==> src/rtl/serial_sub.sv <==
// Bit-serial subtractor: one full-subtractor cell plus a registered borrow, LSB-first over WIDTH cycles.
// Optional signed-overflow output enabled by defining SERIAL_SUB_OVF_EN.
module serial_sub #(
  parameter int WIDTH = 8
) (
  input  logic             clk,
  input  logic             rst_n,
  input  logic             start,
  input  logic [WIDTH-1:0] a,
  input  logic [WIDTH-1:0] b,
  output logic             busy,
  output logic             done,
  output logic [WIDTH-1:0] diff,
`ifdef SERIAL_SUB_OVF_EN
  output logic             ovf,
`endif
  output logic             borrow_out
);

  localparam int CW = $clog2(WIDTH) + 1;

  typedef enum logic {
    IDLE = 1'b0,
    RUN  = 1'b1
  } state_t;

  state_t           state_q, state_d;
  logic [CW-1:0]    cnt_q, cnt_d;
  logic [WIDTH-1:0] a_sh_q, a_sh_d;
  logic [WIDTH-1:0] b_sh_q, b_sh_d;
  logic [WIDTH-1:0] res_q, res_d;
  logic [WIDTH-1:0] diff_q, diff_d;
  logic             bin_q, bin_d;
  logic             busy_q, busy_d;
  logic             done_q, done_d;
  logic             borrow_q, borrow_d;
`ifdef SERIAL_SUB_OVF_EN
  logic             a_msb_q, a_msb_d;
  logic             b_msb_q, b_msb_d;
  logic             ovf_q, ovf_d;
`endif

  logic             x, y, d_bit, bout;
  logic [WIDTH-1:0] res_next;

  // Full-subtractor cell on the current operand LSBs
  assign x        = a_sh_q[0];
  assign y        = b_sh_q[0];
  assign d_bit    = x ^ y ^ bin_q;
  assign bout     = (~x & y) | (~(x ^ y) & bin_q);
  assign res_next = {d_bit, res_q[WIDTH-1:1]};

  always_comb begin
    state_d  = state_q;
    cnt_d    = cnt_q;
    a_sh_d   = a_sh_q;
    b_sh_d   = b_sh_q;
    res_d    = res_q;
    diff_d   = diff_q;
    bin_d    = bin_q;
    busy_d   = busy_q;
    done_d   = 1'b0;
    borrow_d = borrow_q;
`ifdef SERIAL_SUB_OVF_EN
    a_msb_d  = a_msb_q;
    b_msb_d  = b_msb_q;
    ovf_d    = ovf_q;
`endif
    unique case (state_q)
      IDLE: begin
        if (start) begin
          a_sh_d  = a;
          b_sh_d  = b;
          bin_d   = 1'b0;
          cnt_d   = '0;
          busy_d  = 1'b1;
          state_d = RUN;
`ifdef SERIAL_SUB_OVF_EN
          a_msb_d = a[WIDTH-1];
          b_msb_d = b[WIDTH-1];
`endif
        end
      end
      RUN: begin
        a_sh_d = a_sh_q >> 1;
        b_sh_d = b_sh_q >> 1;
        res_d  = res_next;
        bin_d  = bout;
        cnt_d  = cnt_q + CW'(1);
        if (cnt_q == CW'(WIDTH - 1)) begin
          // Final bit: publish result, the last d_bit is the result MSB
          diff_d   = res_next;
          borrow_d = bout;
          done_d   = 1'b1;
          busy_d   = 1'b0;
          cnt_d    = '0;
          state_d  = IDLE;
`ifdef SERIAL_SUB_OVF_EN
          ovf_d    = (a_msb_q != b_msb_q) && (d_bit != a_msb_q);
`endif
        end
      end
      default: state_d = IDLE;
    endcase
  end

  always_ff @(posedge clk or negedge rst_n) begin
    if (!rst_n) begin
      state_q  <= IDLE;
      cnt_q    <= '0;
      a_sh_q   <= '0;
      b_sh_q   <= '0;
      res_q    <= '0;
      diff_q   <= '0;
      bin_q    <= 1'b0;
      busy_q   <= 1'b0;
      done_q   <= 1'b0;
      borrow_q <= 1'b0;
`ifdef SERIAL_SUB_OVF_EN
      a_msb_q  <= 1'b0;
      b_msb_q  <= 1'b0;
      ovf_q    <= 1'b0;
`endif
    end else begin
      state_q  <= state_d;
      cnt_q    <= cnt_d;
      a_sh_q   <= a_sh_d;
      b_sh_q   <= b_sh_d;
      res_q    <= res_d;
      diff_q   <= diff_d;
      bin_q    <= bin_d;
      busy_q   <= busy_d;
      done_q   <= done_d;
      borrow_q <= borrow_d;
`ifdef SERIAL_SUB_OVF_EN
      a_msb_q  <= a_msb_d;
      b_msb_q  <= b_msb_d;
      ovf_q    <= ovf_d;
`endif
    end
  end

  assign busy       = busy_q;
  assign done       = done_q;
  assign diff       = diff_q;
  assign borrow_out = borrow_q;
`ifdef SERIAL_SUB_OVF_EN
  assign ovf        = ovf_q;
`endif

endmodule

==> config.mk <==
export PLATFORM = asap7
export DESIGN_NAME = serial_sub
export DESIGN_NICKNAME = d
export VERILOG_FILES = /design/src/rtl/serial_sub.sv
export SDC_FILE = /design/constraint.sdc
export NUM_CORES = 1
export LEC_CHECK = 0
export ABC_AREA = 1
export BUFFER_PORTS_ARGS = -buffer_cell BUFx2_ASAP7_75t_R
export CAP_MARGIN = 10
export CORE_ASPECT_RATIO = 1.25
export CORE_MARGIN = 0.5
export CORE_UTILIZATION = 38
export CORNER = TC
export DETAILED_ROUTE_END_ITERATION = 7
export HOLD_SLACK_MARGIN = 8.0
export PLACE_DENSITY = 0.62
export SLEW_MARGIN = 20
export SYNTH_ARGS = -nofsm -noshare
export SYNTH_HDL_FRONTEND = slang
export SYNTH_SLANG_ARGS = --single-unit
export TNS_END_PERCENT = 50
==> constraint.sdc <==
# times in ps, capacitances in fF
create_clock -name clk -period 186 [get_ports clk]
set_input_delay 0 -clock clk [delete_from_list [all_inputs] [get_ports clk]]
set_output_delay 0 -clock clk [all_outputs]
set_load 10 [all_outputs]
; Yosys cells after proc, flatten, opt, wreduce, memory -nomap -nowiden
; Cells that the tools add are included.
[word_totals]
register_bits = 41
latchBits = 0
ramBits = 0
rom_bits = 0
out_inout_bits = 11
elab_cells = 41
memories = 0
[op_classes]
add_sub_neg = 1
mul = 0
n_div = 0
n_lt_le_gt_ge = 0
n_eq_ne = 3
shift = 0
mux = 17
bitwise_logic = 8
n_reduce_logical = 2
[ops]
columns = op, count
row1 = one-hot mux 8 bit (2 select lines), 2
row2 = 2-to-1 mux 8 bit, 2
row3 = 2-to-1 mux 4 bit, 2
row4 = one-hot mux 4 bit (2 select lines), 1
row5 = 2-to-1 mux 1 bit, 7
row6 = one-hot mux 1 bit (2 select lines), 3
row7 = "adder 4 x 1 -> 4 bit, second input constant", 1
row8 = "== test 4 x 3 -> 1 bit, second input constant", 1
row9 = AND reduction 2 bit, 2
row10 = inverter 1 bit, 3
row11 = bitwise AND 1 bit, 2
row12 = "inequality test 2 x 1 -> 1 bit, second input constant", 1
row13 = "inequality test 2 bit, second input constant", 1
row14 = XOR 1 bit, 2
row15 = OR 1 bit, 1

; Logic depth before layout (Yosys ltp)
; Gate-level depths: netlist of the first run.
[logic_depth]
depth_word = 5
ltp_mapped = 6

; Worst setup path before layout of the first run
; No wires, ideal clock.
[synth_path]
path_type = reg-to-reg
from = register cnt_q[0]
to = register busy_q, in the netlist busy
setup_time_ps = 26.9
arrival_ps = 170.2
slack_ps = -11.1
stages_incl_launch_ff = 5
n_path_buf = 0
cell_sequence = DFFASRHQNx1 -> NOR2x2 -> NAND2x2 -> NOR2x2 -> OAI21x1
[synth_between]
elab_chain_len = 3
[synth_rtl]
columns = element, line
row1 = "start, declared", 28  ; logic [CW-1:0] cnt_q, cnt_d;
row2 = "start signal, assigned", 126  ; cnt_q <= cnt_d;
row3 = == test 4 x 3 -> 1 bit, 90  ; if (cnt_q == CW'(WIDTH - 1)) begin
row4 = inequality test 2 x 1 -> 1 bit (no source line), n/a
row5 = AND reduction 2 bit (no source line), n/a
row6 = "end signal, assigned", 132  ; busy_q <= busy_d;
row7 = "end, declared", 34  ; logic busy_q, busy_d;
; No other way between the ends.
; A chain may end at the register's enable or synchronous reset.

; Final worst setup path of the first run
[layout_path]
from = register cnt_q[1]
to = register diff_q[7], in the netlist diff[7]
[layout_between]
elab_chain_len = 2
[layout_rtl]
columns = element, line
row1 = == test 4 x 3 -> 1 bit, 90
row2 = AND reduction 2 bit (no source line), n/a
row3 = "end signal, assigned", 130  ; diff_q <= diff_d;
row4 = "end, declared", 32  ; logic [WIDTH-1:0] diff_q, diff_d;
; No other way between the ends.

==> results of run 1 <==
==> critical path, delay by kind of cell (launching register included) <==
family / cells / cell delay (ps)
flip-flops: 1 / 80
AND/OR/NAND/NOR: 3 / 40
buffers and inverters: 2 / 53
==> routing by layer <==
layer / track usage, % / share of wire [%]
M2: 15.7 / 38
M3: 15.8 / 54
M4: 1.81 / 6.0
M5: 1.54 / 1.5
M6: 0 / 0
M7: 0 / 0
==> layout by cell type, fill, tap and decap left out, drive strengths merged <==
cell type  netlist  final
AOI211           1      1
FA               1      1
OR3              1      1
DFFASRHQN       40     40
NOR2            12     12
NAND3           11     11
OA21             1      1
NAND2           41     41
TIEHI            1     40
AOI22           12     12
OAI21           10     10
AOI21            2      2
INV             41     41
BUF              8    119
AND2             1      1
AO21             9      9
AO22             3      3
NOR3             1      1
==> what timing repair did <==
action | 4_1_cts | 5_1_grt
setup endpoints to repair | 12 | 22
hold buffers | 59 | 1
pin swaps | 17 | 3
cloned | 2 | 0
gates resized for setup | 10 | 0
setup buffers | 4 | 0
endpoints found under the hold margin | 62 | 1
==> state kept, by name, indices dropped and copies added (netlist names) <==
register,flops
a_sh_q,8
b_sh_q,8
bin_q,1
borrow_out,1
busy,1
cnt_q,4
diff,8
done,1
res_q,7
state_q,1
==> final cells by class <==
| class | count | share of cell area [%] |
|---|---|---|
| Inverter | 41 | 4.56 |
| Multi-Input combinational cell | 106 | 28.2 |
| Tap cell | 72 | 4.90 |
| Timing Repair Buffer | 111 | 21.3 |
| Clock buffer | 8 | 1.60 |
| Tie cell | 40 | 4.08 |
| Sequential cell | 40 | 35.4 |
==> logic make-up (layout without fill, tap and decap cells) <==
logic type / Yosys count / in the layout
other: 1 / 40
adder cells (fa/ha/maj): 1 / 1
buffers and inverters: 49 / 160
AO/OA/AOI/OAI: 38 / 38
flip-flops: 40 / 40
AND/OR/NAND/NOR: 67 / 67
==> metrics by stage <==
| stage | TNS, ps | total power, mW | setup slack (ps) |
|---|---|---|---|
| after floorplan | -76.4 | 0.969 | -9.78 |
| after global placement | -15.9 | 1.09 | -4.87 |
| after detailed placement | -35.6 | 1.09 | -6.41 |
| after CTS | -28.0 | 1.30 | -3.86 |
| after global routing | -138 | 1.35 | -11.3 |
| final | -29.9 | 1.29 | -5.00 |
==> power groups by stage <==
stage / sequential, mW / clock, mW / combinational [mW]
6_report: 0.414 / 0.134 / 0.746
5_1_grt: 0.420 / 0.145 / 0.780
4_1_cts: 0.415 / 0.138 / 0.748
3_5_place_dp: 0.424 / 0 / 0.668
3_3_place_gp: 0.423 / 0 / 0.666
2_1_floorplan: 0.426 / 0 / 0.544
==> worst max-delay path by stage <==
stage                    startpoint                      to  slack [ps]  cells after the start
6_report       cnt_q[1]$_DFFE_PN0P_     diff[7]$_DFFE_PN0P_          -5                      5
5_1_grt        cnt_q[1]$_DFFE_PN0P_  borrow_out$_DFFE_PN0P_         -11                      5
4_1_cts           state_q$_DFF_PN0_        busy$_DFFE_PN0P_          -4                      6
3_5_place_dp      state_q$_DFF_PN0_    cnt_q[2]$_DFFE_PN0P_          -6                      5
3_3_place_gp      state_q$_DFF_PN0_    cnt_q[2]$_DFFE_PN0P_          -5                      5
2_1_floorplan  cnt_q[0]$_DFFE_PN0P_        busy$_DFFE_PN0P_         -10                      4
==> metrics.txt, run 1 <==
# TYPE chip_impl_metric gauge
chip_impl_info{name="outcome",value="complete, but fails checks"} 1
chip_impl_info{name="failed_checks",value="setup timing"} 1
chip_impl_metric{name="row_count",unit=""} 36
chip_impl_metric{name="post_synth_fa_ha_maj_area_fraction",unit="%"} 0.676
chip_impl_metric{name="slowest_delay",unit="ps"} 80
chip_impl_metric{name="pwr_density_cell",unit="nW/um2"} 30200
chip_impl_metric{name="cp_max_fo",unit=""} 5
chip_impl_metric{name="routedLengthm2",unit="um"} 198
chip_impl_info{name="buffer_type_at_the_clock_tree_root",value="BUFx2"} 1
chip_impl_metric{name="placedCellCount",unit=""} 344
chip_impl_metric{name="drt_first_pass_iters",unit=""} 2
chip_impl_metric{name="yosys.area_share.xor_xnor",unit="%"} 0
chip_impl_metric{name="finalCriticalPeriod",unit="ps"} 191
chip_impl_metric{name="synth_top_area_share",unit="%"} 50.2
chip_impl_metric{name="layout.nets",unit=""} 365
chip_impl_metric{name="drt-total-wl",unit="um"} 519
chip_impl_metric{name="ir_drop",unit="mV"} 6.42
chip_impl_metric{name="final.setup_skew",unit="ps"} 5.11
chip_impl_info{name="worstSetupStartpointType",value="register"} 1
chip_impl_metric{name="power.share.combinational",unit="%"} 57.6
chip_impl_info{name="synthDominantAreaCellType",value="DFFASRHQNx1"} 1
chip_impl_metric{name="crit_required",unit="ps"} 222
chip_impl_info{name="rr_startpoint",value="cnt_q[1]$_DFFE_PN0P_"} 1
chip_impl_metric{name="drc_errors",unit=""} 0
chip_impl_metric{name="grt_pass1_wl",unit="um"} 906
chip_impl_metric{name="compound_cell_area_share_of_the_yosys_netlist",unit="%"} 15.4
chip_impl_metric{name="detailroute.wirelength.m3",unit="um"} 281
chip_impl_metric{name="floorplan.die_area",unit="um2"} 98.4
chip_impl_metric{name="detail_route.vias_per_cell",unit=""} 5.09
chip_impl_metric{name="drt_first_iter_violations",unit=""} 31
chip_impl_metric{name="setup_viol",unit=""} 11
chip_impl_metric{name="die_x",unit="um"} 8.97
chip_impl_info{name="yosys-top-cells-area",value="DFFASRHQNx1 (50%), NAND2x1 (11%), NAND3x1 (5.8%), AOI22x1 (5.8%), INVx1 (5.5%)"} 1
chip_impl_metric{name="num_antenna_cells",unit=""} 0
chip_impl_metric{name="p_leak",unit="nW"} 28.9
chip_impl_metric{name="place.port_buffers",unit=""} 29
chip_impl_metric{name="syn_to_final_growth",unit="%"} 42.0
chip_impl_info{name="synthFlopType",value="DFFASRHQNx1"} 1
chip_impl_metric{name="fmax",unit="MHz"} 5240
chip_impl_metric{name="via_count",unit=""} 2129
chip_impl_metric{name="max_slew_headroom_at_the_worst_pin",unit="%"} 78.5
chip_impl_info{name="cp_common_cell",value="BUFx6f"} 1
chip_impl_metric{name="grt_pass1_vias",unit=""} 2155
chip_impl_metric{name="cts.reportedPaths.clkPinSlew",unit="ps"} 36
chip_impl_metric{name="worst-r2r-setup-slack",unit="ps"} -5
chip_impl_metric{name="hold_violations",unit=""} 0
chip_impl_info{name="timing.rr.end",value="diff[7]$_DFFE_PN0P_"} 1
chip_impl_metric{name="seqPwrFrac",unit="%"} 32.0
chip_impl_info{name="setup.worst_path.class",value="register to register"} 1
chip_impl_metric{name="grt.total_usage",unit="%"} 7.20
chip_impl_metric{name="sw_frac_of_total",unit="%"} 45.2
chip_impl_metric{name="avg_synthesized_cell_area",unit="um2"} 0.154
chip_impl_metric{name="critical_path_data_arrival_time",unit="ps"} 227
chip_impl_metric{name="clockBufferDepth",unit=""} 2
chip_impl_info{name="synth_top_cells_by_count",value="DFFASRHQNx1 (40), NAND2x1 (39), INVx1 (38)"} 1
chip_impl_metric{name="post-route-cell-area",unit="um2"} 42.9
chip_impl_metric{name="ioPinCount",unit=""} 30
chip_impl_metric{name="fin_crit_sh",unit="%"} 103
chip_impl_info{name="hold_class",value="primary input to async pin"} 1
chip_impl_metric{name="synth-seq-cells",unit=""} 40
chip_impl_metric{name="synthSimpleGateAreaFrac",unit="%"} 23.3
chip_impl_metric{name="synthArstFlopShare",unit="%"} 100
chip_impl_metric{name="cts.sink_count",unit=""} 40
chip_impl_metric{name="place_area",unit="um2"} 36.8
chip_impl_metric{name="reg2reg_depth",unit=""} 5
chip_impl_metric{name="timing_max_transition_violations_final",unit=""} 0
chip_impl_metric{name="routed_wire_length_per_instance",unit="um"} 1.24
chip_impl_metric{name="pin_count_of_the_biggest_net_entering_global_routing",unit=""} 26
chip_impl_metric{name="global_placement_routability_congestion",unit=""} 0.516
chip_impl_info{name="post-synth-top-count-cell",value="DFFASRHQNx1"} 1
chip_impl_metric{name="syn-cell-area",unit="um2"} 30.2
chip_impl_metric{name="gr-total-overflow",unit=""} 0
chip_impl_metric{name="clock_group_share_of_total_power",unit="%"} 10.4
chip_impl_metric{name="antenna_left",unit=""} 0
chip_impl_info{name="synth_comb_area_leader",value="simple AND/OR/NAND/NOR gates"} 1
chip_impl_metric{name="syn-instance-count",unit=""} 196
chip_impl_metric{name="drive_above_1_share",unit="%"} 38.4
chip_impl_metric{name="htree_levels",unit=""} 2
chip_impl_metric{name="power.switching",unit="mW"} 0.585
chip_impl_info{name="list_of_cells_traversed_by_the_critical_path",value="BUFx6f > NOR3x2 > BUFx6f > NAND3x1 > NAND2x1"} 1
chip_impl_info{name="end_kind",value="register"} 1
chip_impl_metric{name="final.fill_count",unit=""} 428
chip_impl_metric{name="final-seq-area",unit="um2"} 15.2
chip_impl_info{name="crit_path_top_delay_cell",value="DFFASRHQNx1"} 1
chip_impl_metric{name="core_area",unit="um2"} 76.6
chip_impl_info{name="rsz0062_at_grt",value="yes"} 1
chip_impl_metric{name="initial_utilization",unit="%"} 39.4
chip_impl_info{name="cts_tree",value="done"} 1
chip_impl_metric{name="worst-slew-pin-transition",unit="ps"} 69.0
chip_impl_metric{name="die-height",unit="um"} 11.0
chip_impl_metric{name="p_int",unit="mW"} 0.709
chip_impl_metric{name="layoutNonFillerInstCount",unit=""} 418
chip_impl_metric{name="cts_buffers",unit=""} 5
chip_impl_metric{name="maxCapViolations",unit=""} 0
chip_impl_metric{name="fin_hold_ws",unit="ps"} 8.54
chip_impl_metric{name="insertion_delay",unit="ps"} 53
chip_impl_metric{name="utilization",unit="%"} 55.9
chip_impl_metric{name="yosysWarnings",unit=""} 1
chip_impl_metric{name="footprint_of_the_multi_input_gates",unit="um2"} 12.1
chip_impl_metric{name="m4RoutedLength",unit="um"} 31
chip_impl_metric{name="synth.lib_cells_used.distinct",unit=""} 25
chip_impl_metric{name="detailed_place_hpwl",unit="um"} 316
chip_impl_metric{name="worst_slack",unit="ps"} -5.00
chip_impl_metric{name="synth-seq-area-share",unit="%"} 50.2
Power figures use the tool's default switching activity.
==> run 2, diff against run 1 <==
==> constraint.sdc (replaced) <==
# times in ps, capacitances in fF
create_clock -name clk -period 186 [get_ports clk]
set_input_delay 9.3 -clock clk [delete_from_list [all_inputs] [get_ports clk]]
set_output_delay 9.3 -clock clk [all_outputs]
set_load 10 [all_outputs]
==> metrics.txt, run 2 (synthesis results as in run 1) <==
# TYPE chip_impl_metric gauge
chip_impl_metric{name="setup_total_negative_slack",unit="ps"} -38.6
chip_impl_metric{name="detailroute.wirelength.m3",unit="um"} 280
chip_impl_metric{name="grt.total_usage",unit="%"} 7.12
chip_impl_metric{name="fin_crit_sh",unit="%"} 102
chip_impl_metric{name="ir_drop",unit="mV"} 6.39
chip_impl_metric{name="max_slew_headroom_at_the_worst_pin",unit="%"} 78.0
chip_impl_metric{name="finalCriticalPeriod",unit="ps"} 191
chip_impl_metric{name="p_leak",unit="nW"} 29.0
chip_impl_metric{name="gr-total-overflow",unit=""} 0
chip_impl_info{name="failed_checks",value="setup timing"} 1
chip_impl_metric{name="final.setup_skew",unit="ps"} 4.84
chip_impl_metric{name="antenna_left",unit=""} 0
chip_impl_metric{name="pre_cts_slack",unit="ps"} -6.41
chip_impl_info{name="layout.cells.most_common_list",value="BUFx2 (80), DFFASRHQNx1 (40), TIEHIx1 (40)"} 1
chip_impl_metric{name="m4RoutedLength",unit="um"} 31
chip_impl_metric{name="worst-slew-pin-transition",unit="ps"} 70.5
chip_impl_metric{name="drc_errors",unit=""} 0
chip_impl_info{name="rsz0062_at_grt",value="yes"} 1
chip_impl_metric{name="drt_first_pass_iters",unit=""} 4
chip_impl_metric{name="syn_to_final_growth",unit="%"} 41.2
chip_impl_info{name="outcome",value="complete, but fails checks"} 1
chip_impl_metric{name="initial_utilization",unit="%"} 39.4
chip_impl_metric{name="cp_max_fo",unit=""} 5
chip_impl_metric{name="fmax",unit="MHz"} 5250
chip_impl_metric{name="cts.sink_count",unit=""} 40
chip_impl_metric{name="layoutNonFillerInstCount",unit=""} 412
chip_impl_metric{name="insertion_delay",unit="ps"} 53
chip_impl_metric{name="power",unit="mW"} 1.31
chip_impl_metric{name="seqPwrFrac",unit="%"} 31.7
chip_impl_metric{name="die-height",unit="um"} 11.0
chip_impl_metric{name="routedLengthm2",unit="um"} 194
chip_impl_metric{name="routed_wire_length_per_instance",unit="um"} 1.25
chip_impl_metric{name="cts_buffers",unit=""} 5
chip_impl_metric{name="row_count",unit=""} 36
chip_impl_metric{name="via_count",unit=""} 2092
chip_impl_info{name="worstSetupStartpointType",value="register"} 1
chip_impl_metric{name="die_x",unit="um"} 8.97
chip_impl_metric{name="pin_count_of_the_biggest_net_entering_global_routing",unit=""} 26
chip_impl_metric{name="grt_pass1_wl",unit="um"} 898
chip_impl_metric{name="place_area",unit="um2"} 36.8
chip_impl_info{name="layout_commonest_cell",value="BUFx2"} 1
chip_impl_metric{name="clock_group_share_of_total_power",unit="%"} 10.3
chip_impl_metric{name="detailed_place_hpwl",unit="um"} 316
chip_impl_metric{name="pwr_density_cell",unit="nW/um2"} 30700
chip_impl_metric{name="grt_pass1_vias",unit=""} 2142
chip_impl_metric{name="layout.nets",unit=""} 359
chip_impl_metric{name="hold_violations",unit=""} 0
chip_impl_info{name="hold_class",value="primary input to async pin"} 1
chip_impl_metric{name="timing_max_transition_violations_final",unit=""} 0
chip_impl_metric{name="crit_required",unit="ps"} 222
chip_impl_metric{name="fin_hold_ws",unit="ps"} 12.1
chip_impl_info{name="end_kind",value="register"} 1
chip_impl_metric{name="worst_slack",unit="ps"} -4.64
chip_impl_info{name="buffer_type_at_the_clock_tree_root",value="BUFx2"} 1
chip_impl_metric{name="utilization",unit="%"} 55.6
chip_impl_metric{name="ioPinCount",unit=""} 30
chip_impl_metric{name="drive_above_1_share",unit="%"} 37.4
chip_impl_metric{name="place.port_buffers",unit=""} 29
chip_impl_metric{name="htree_levels",unit=""} 2
chip_impl_metric{name="placedCellCount",unit=""} 344
chip_impl_metric{name="cts.reportedPaths.clkPinSlew",unit="ps"} 35
chip_impl_metric{name="detail_route.vias_per_cell",unit=""} 5.08
chip_impl_metric{name="floorplan.die_area",unit="um2"} 98.4
chip_impl_metric{name="post-route-cell-area",unit="um2"} 42.6
chip_impl_metric{name="drt-total-wl",unit="um"} 514
chip_impl_metric{name="sw_frac_of_total",unit="%"} 44.9
chip_impl_info{name="cts_tree",value="done"} 1
chip_impl_metric{name="clockBufferDepth",unit=""} 2
chip_impl_metric{name="setup_viol",unit=""} 15
chip_impl_metric{name="power.switching",unit="mW"} 0.586
chip_impl_metric{name="core_area",unit="um2"} 76.6
chip_impl_metric{name="drt_first_iter_violations",unit=""} 43
chip_impl_metric{name="maxCapViolations",unit=""} 0
chip_impl_metric{name="p_int",unit="mW"} 0.721
chip_impl_info{name="setup.worst_path.class",value="register to register"} 1
chip_impl_metric{name="critical_path_data_arrival_time",unit="ps"} 227
chip_impl_metric{name="power.share.combinational",unit="%"} 58.0
chip_impl_metric{name="num_antenna_cells",unit=""} 0
chip_impl_metric{name="global_placement_routability_congestion",unit=""} 0.516
-- run 2: cell count changes in the layout (fill, tap and decap cells not counted) --
cell / delta
BUFx6f: +1
BUFx2: -16
BUFx3: +9
-- run 2: final timing paths --
path | endpoint | slack (ps) | start | cells past startpoint
hold reg to reg | busy$_DFFE_PN0P_ | 55 | busy$_DFFE_PN0P_ | 1
hold / removal | diff[5]$_DFFE_PN0P_ | 12 | rst_n | 5
max in group asynchronous | state_q$_DFF_PN0_ | 136 | rst_n | 5
min in group clk | a_sh_q[0]$_DFFE_PN0P_ | 15 | start | 5
setup reg to reg | diff[7]$_DFFE_PN0P_ | -5 | cnt_q[1]$_DFFE_PN0P_ | 5
setup / recovery | diff[7]$_DFFE_PN0P_ | -5 | cnt_q[1]$_DFFE_PN0P_ | 5
-- run 2: layout make-up --
| cell class | instances | area (um2) |
|---|---|---|
| Fill cell | 424 | 34.0 |
| Sequential cell | 40 | 15.2 |
| Multi-Input combinational cell | 106 | 12.1 |
| Timing Repair Buffer | 105 | 8.88 |
| Tap cell | 72 | 2.10 |
| Inverter | 41 | 1.95 |
| Tie cell | 40 | 1.75 |
| Clock buffer | 8 | 0.685 |
-- run 2: per-layer routing --
layer | global-route usage [%] | share of wire, % | vias to the layer above
M5 | 1.54 | 1.6 | 0
M3 | 15.6 | 54 | 81
M4 | 1.81 | 6.0 | 16
M6 | 0 | 0 | 0
M7 | 0 | 0 | -
M2 | 15.6 | 38 | 1148
M1 | - | - | 847
-- run 2: timing repair --
action,CTS,global route
cloned,2,0
endpoints found under the hold margin,58,1
gates resized for setup,10,12
pin swaps,17,3
setup endpoints to repair,12,32
setup buffers,4,0
hold buffers,53,1
-- run 2: worst max-delay path, cell delays in order (launching register included) --
cell and delay [ps]:
DFFASRHQNx1 80, BUFx6f 29, NOR3x2 15, BUFx6f 24
NAND3x1 11, NAND2x1 14
-- run 2: power groups by stage --
stage | sequential (mW) | clock, mW | combinational [mW]
3_3_place_gp | 0.423 | 0 | 0.666
5_1_grt | 0.420 | 0.146 | 0.792
6_report | 0.414 | 0.134 | 0.758
3_5_place_dp | 0.424 | 0 | 0.668
4_1_cts | 0.415 | 0.138 | 0.746
2_1_floorplan | 0.426 | 0 | 0.544
==> run 3, diff against run 2 <==
==> constraint.sdc (replaced) <==
# times in ps, capacitances in fF
create_clock -name clk -period 170 [get_ports clk]
set_input_delay 8.5 -clock clk [delete_from_list [all_inputs] [get_ports clk]]
set_output_delay 8.5 -clock clk [all_outputs]
set_load 10 [all_outputs]
==> metrics.txt, run 3 (synthesis results as in run 1) <==
# TYPE chip_impl_metric gauge
chip_impl_info{name="end_kind",value="register"} 1
chip_impl_metric{name="via_count",unit=""} 2130
chip_impl_metric{name="grt_pass1_vias",unit=""} 2101
chip_impl_metric{name="p_leak",unit="nW"} 32.5
chip_impl_info{name="layout.cells.most_common_list",value="BUFx2 (78), DFFASRHQNx1 (40), TIEHIx1 (40)"} 1
chip_impl_metric{name="pwr_density_cell",unit="nW/um2"} 35200
chip_impl_metric{name="place.port_buffers",unit=""} 29
chip_impl_metric{name="global_placement_routability_congestion",unit=""} 0.531
chip_impl_metric{name="detail_route.vias_per_cell",unit=""} 5.05
chip_impl_metric{name="initial_utilization",unit="%"} 39.4
chip_impl_metric{name="final.setup_skew",unit="ps"} 7.23
chip_impl_metric{name="die-height",unit="um"} 11.0
chip_impl_metric{name="ir_drop",unit="mV"} 7.75
chip_impl_metric{name="insertion_delay",unit="ps"} 55
chip_impl_metric{name="crit_required",unit="ps"} 206
chip_impl_metric{name="floorplan.die_area",unit="um2"} 98.4
chip_impl_metric{name="die_x",unit="um"} 8.97
chip_impl_metric{name="pin_count_of_the_biggest_net_entering_global_routing",unit=""} 27
chip_impl_metric{name="timing_max_transition_violations_final",unit=""} 0
chip_impl_metric{name="gr-total-overflow",unit=""} 0
chip_impl_metric{name="grt.total_usage",unit="%"} 7.24
chip_impl_metric{name="pre_cts_slack",unit="ps"} -22.4
chip_impl_metric{name="drt_first_pass_iters",unit=""} 4
chip_impl_metric{name="ioPinCount",unit=""} 30
chip_impl_info{name="rsz0062_at_grt",value="yes"} 1
chip_impl_metric{name="grt_pass1_wl",unit="um"} 896
chip_impl_metric{name="finalCriticalPeriod",unit="ps"} 190
chip_impl_metric{name="row_count",unit=""} 36
chip_impl_metric{name="cp_max_fo",unit=""} 2
chip_impl_metric{name="drt-total-wl",unit="um"} 534
chip_impl_metric{name="worst-slew-pin-transition",unit="ps"} 59.6
chip_impl_metric{name="drt_first_iter_violations",unit=""} 17
chip_impl_metric{name="maxCapViolations",unit=""} 0
chip_impl_info{name="setup.worst_path.class",value="register to register"} 1
chip_impl_metric{name="layout.nets",unit=""} 369
chip_impl_metric{name="cts_buffers",unit=""} 5
chip_impl_info{name="failed_checks",value="setup timing"} 1
chip_impl_info{name="outcome",value="complete, but fails checks"} 1
chip_impl_metric{name="core_area",unit="um2"} 76.6
chip_impl_metric{name="drive_above_1_share",unit="%"} 44.3
chip_impl_metric{name="fin_crit_sh",unit="%"} 111
chip_impl_metric{name="antenna_left",unit=""} 0
chip_impl_metric{name="fmax",unit="MHz"} 5280
chip_impl_info{name="hold_class",value="primary input to async pin"} 1
chip_impl_metric{name="clockBufferDepth",unit=""} 2
chip_impl_metric{name="cts.sink_count",unit=""} 40
chip_impl_metric{name="detailed_place_hpwl",unit="um"} 318
chip_impl_metric{name="htree_levels",unit=""} 2
chip_impl_metric{name="max_slew_headroom_at_the_worst_pin",unit="%"} 81.4
chip_impl_metric{name="routed_wire_length_per_instance",unit="um"} 1.27
chip_impl_info{name="buffer_type_at_the_clock_tree_root",value="BUFx2"} 1
chip_impl_metric{name="hold_violations",unit=""} 0
chip_impl_metric{name="setup_total_negative_slack",unit="ps"} -383
chip_impl_metric{name="drc_errors",unit=""} 0
chip_impl_info{name="cts_tree",value="done"} 1
chip_impl_info{name="worstSetupStartpointType",value="register"} 1
chip_impl_metric{name="setup_viol",unit=""} 39
chip_impl_metric{name="num_antenna_cells",unit=""} 0
chip_impl_info{name="layout_commonest_cell",value="BUFx2"} 1
chip_impl_metric{name="syn_to_final_growth",unit="%"} 49.6
chip_impl_metric{name="critical_path_data_arrival_time",unit="ps"} 225
chip_impl_metric{name="cts.reportedPaths.clkPinSlew",unit="ps"} 40
chip_impl_metric{name="worst_slack",unit="ps"} -19.5
## run 3: changes by cell type in the layout (fill, tap and decap cells not counted), sizes merged
cell / change
INV: +2
BUF: +8
## run 3: worst paths after layout
| kind | startpoint | to | slack, ps | depth (start not counted) |
|---|---|---|---|---|
| worst max register to register | bin_q$_DFFE_PN0P_ | diff[7]$_DFFE_PN0P_ | -20 | 5 |
| worst min register to register | busy$_DFFE_PN0P_ | busy$_DFFE_PN0P_ | 55 | 1 |
| max in group asynchronous | rst_n | diff[7]$_DFFE_PN0P_ | 126 | 5 |
| worst max-delay path | bin_q$_DFFE_PN0P_ | diff[7]$_DFFE_PN0P_ | -20 | 5 |
| worst min-delay path | rst_n | b_sh_q[2]$_DFFE_PN0P_ | 9 | 5 |
| min in group clk | b[2] | b_sh_q[2]$_DFFE_PN0P_ | 13 | 6 |
## run 3: power breakdown
group	total, mW	internal [mW]	leakage, nW	switching (mW)
Clock	0.190	0.0987	1.19	0.0910
Sequential	0.456	0.402	6.49	0.0538
Combinational	0.944	0.386	24.8	0.558
Total	1.59	0.887	32.5	0.703
## run 3: layout make-up
type / instances / area, um2
fill: 404 / 31.5
sequential: 40 / 15.2
multi-input combinational: 106 / 12.9
timing repair buffer: 113 / 10.0
inverter: 41 / 2.14
tap: 72 / 2.10
tie: 40 / 1.75
clock buffer: 8 / 0.948
timing repair inverter: 2 / 0.146
## run 3: worst max-delay path, cell delays in order, from the launching register on
cell	delay (ps)
DFFASRHQNx1	69
INVx2	15
FAx1	39
BUFx3	26
NAND3x1	10
NAND2x1	11
## run 3: what timing repair did
action	CTS	global route
resized for setup	54	5
pin swaps	19	10
gates cloned	2	1
setup buffers	8	2
endpoints found under the hold margin	59	0
hold buffers	55	0
endpoints found under the setup margin	48	51
## run 3: per-layer routing
| metal | GRT usage [%] | vias to the layer above | wire, um |
|---|---|---|---|
| M5 | 1.66 | 0 | 9 |
| M2 | 15.3 | 1177 | 195 |
| M7 | 0 | - | 0 |
| M6 | 0 | 0 | 0 |
| M1 | - | 863 | - |
| M3 | 16.1 | 75 | 301 |
| M4 | 1.89 | 15 | 28 |
## run 3: metrics by stage
| stage | utilization (%) | area [um2] | instances | hold slack (ps) | total power [mW] |
|---|---|---|---|---|---|
| 6_report | 58.9 | 45.2 | 422 | 8.58 | 1.59 |
| 5_1_grt | 58.9 | 45.2 | 422 | 10.2 | 1.65 |
| 4_1_cts | 58.3 | 44.7 | 419 | 10.5 | 1.57 |
| 3_5_place_dp | 48.5 | 37.1 | 346 | 18.8 | 1.22 |
| 3_3_place_gp | 48.5 | 37.1 | 346 | 19.1 | 1.21 |
| 2_1_floorplan | - | 32.4 | 235 | -12.7 | 1.08 |
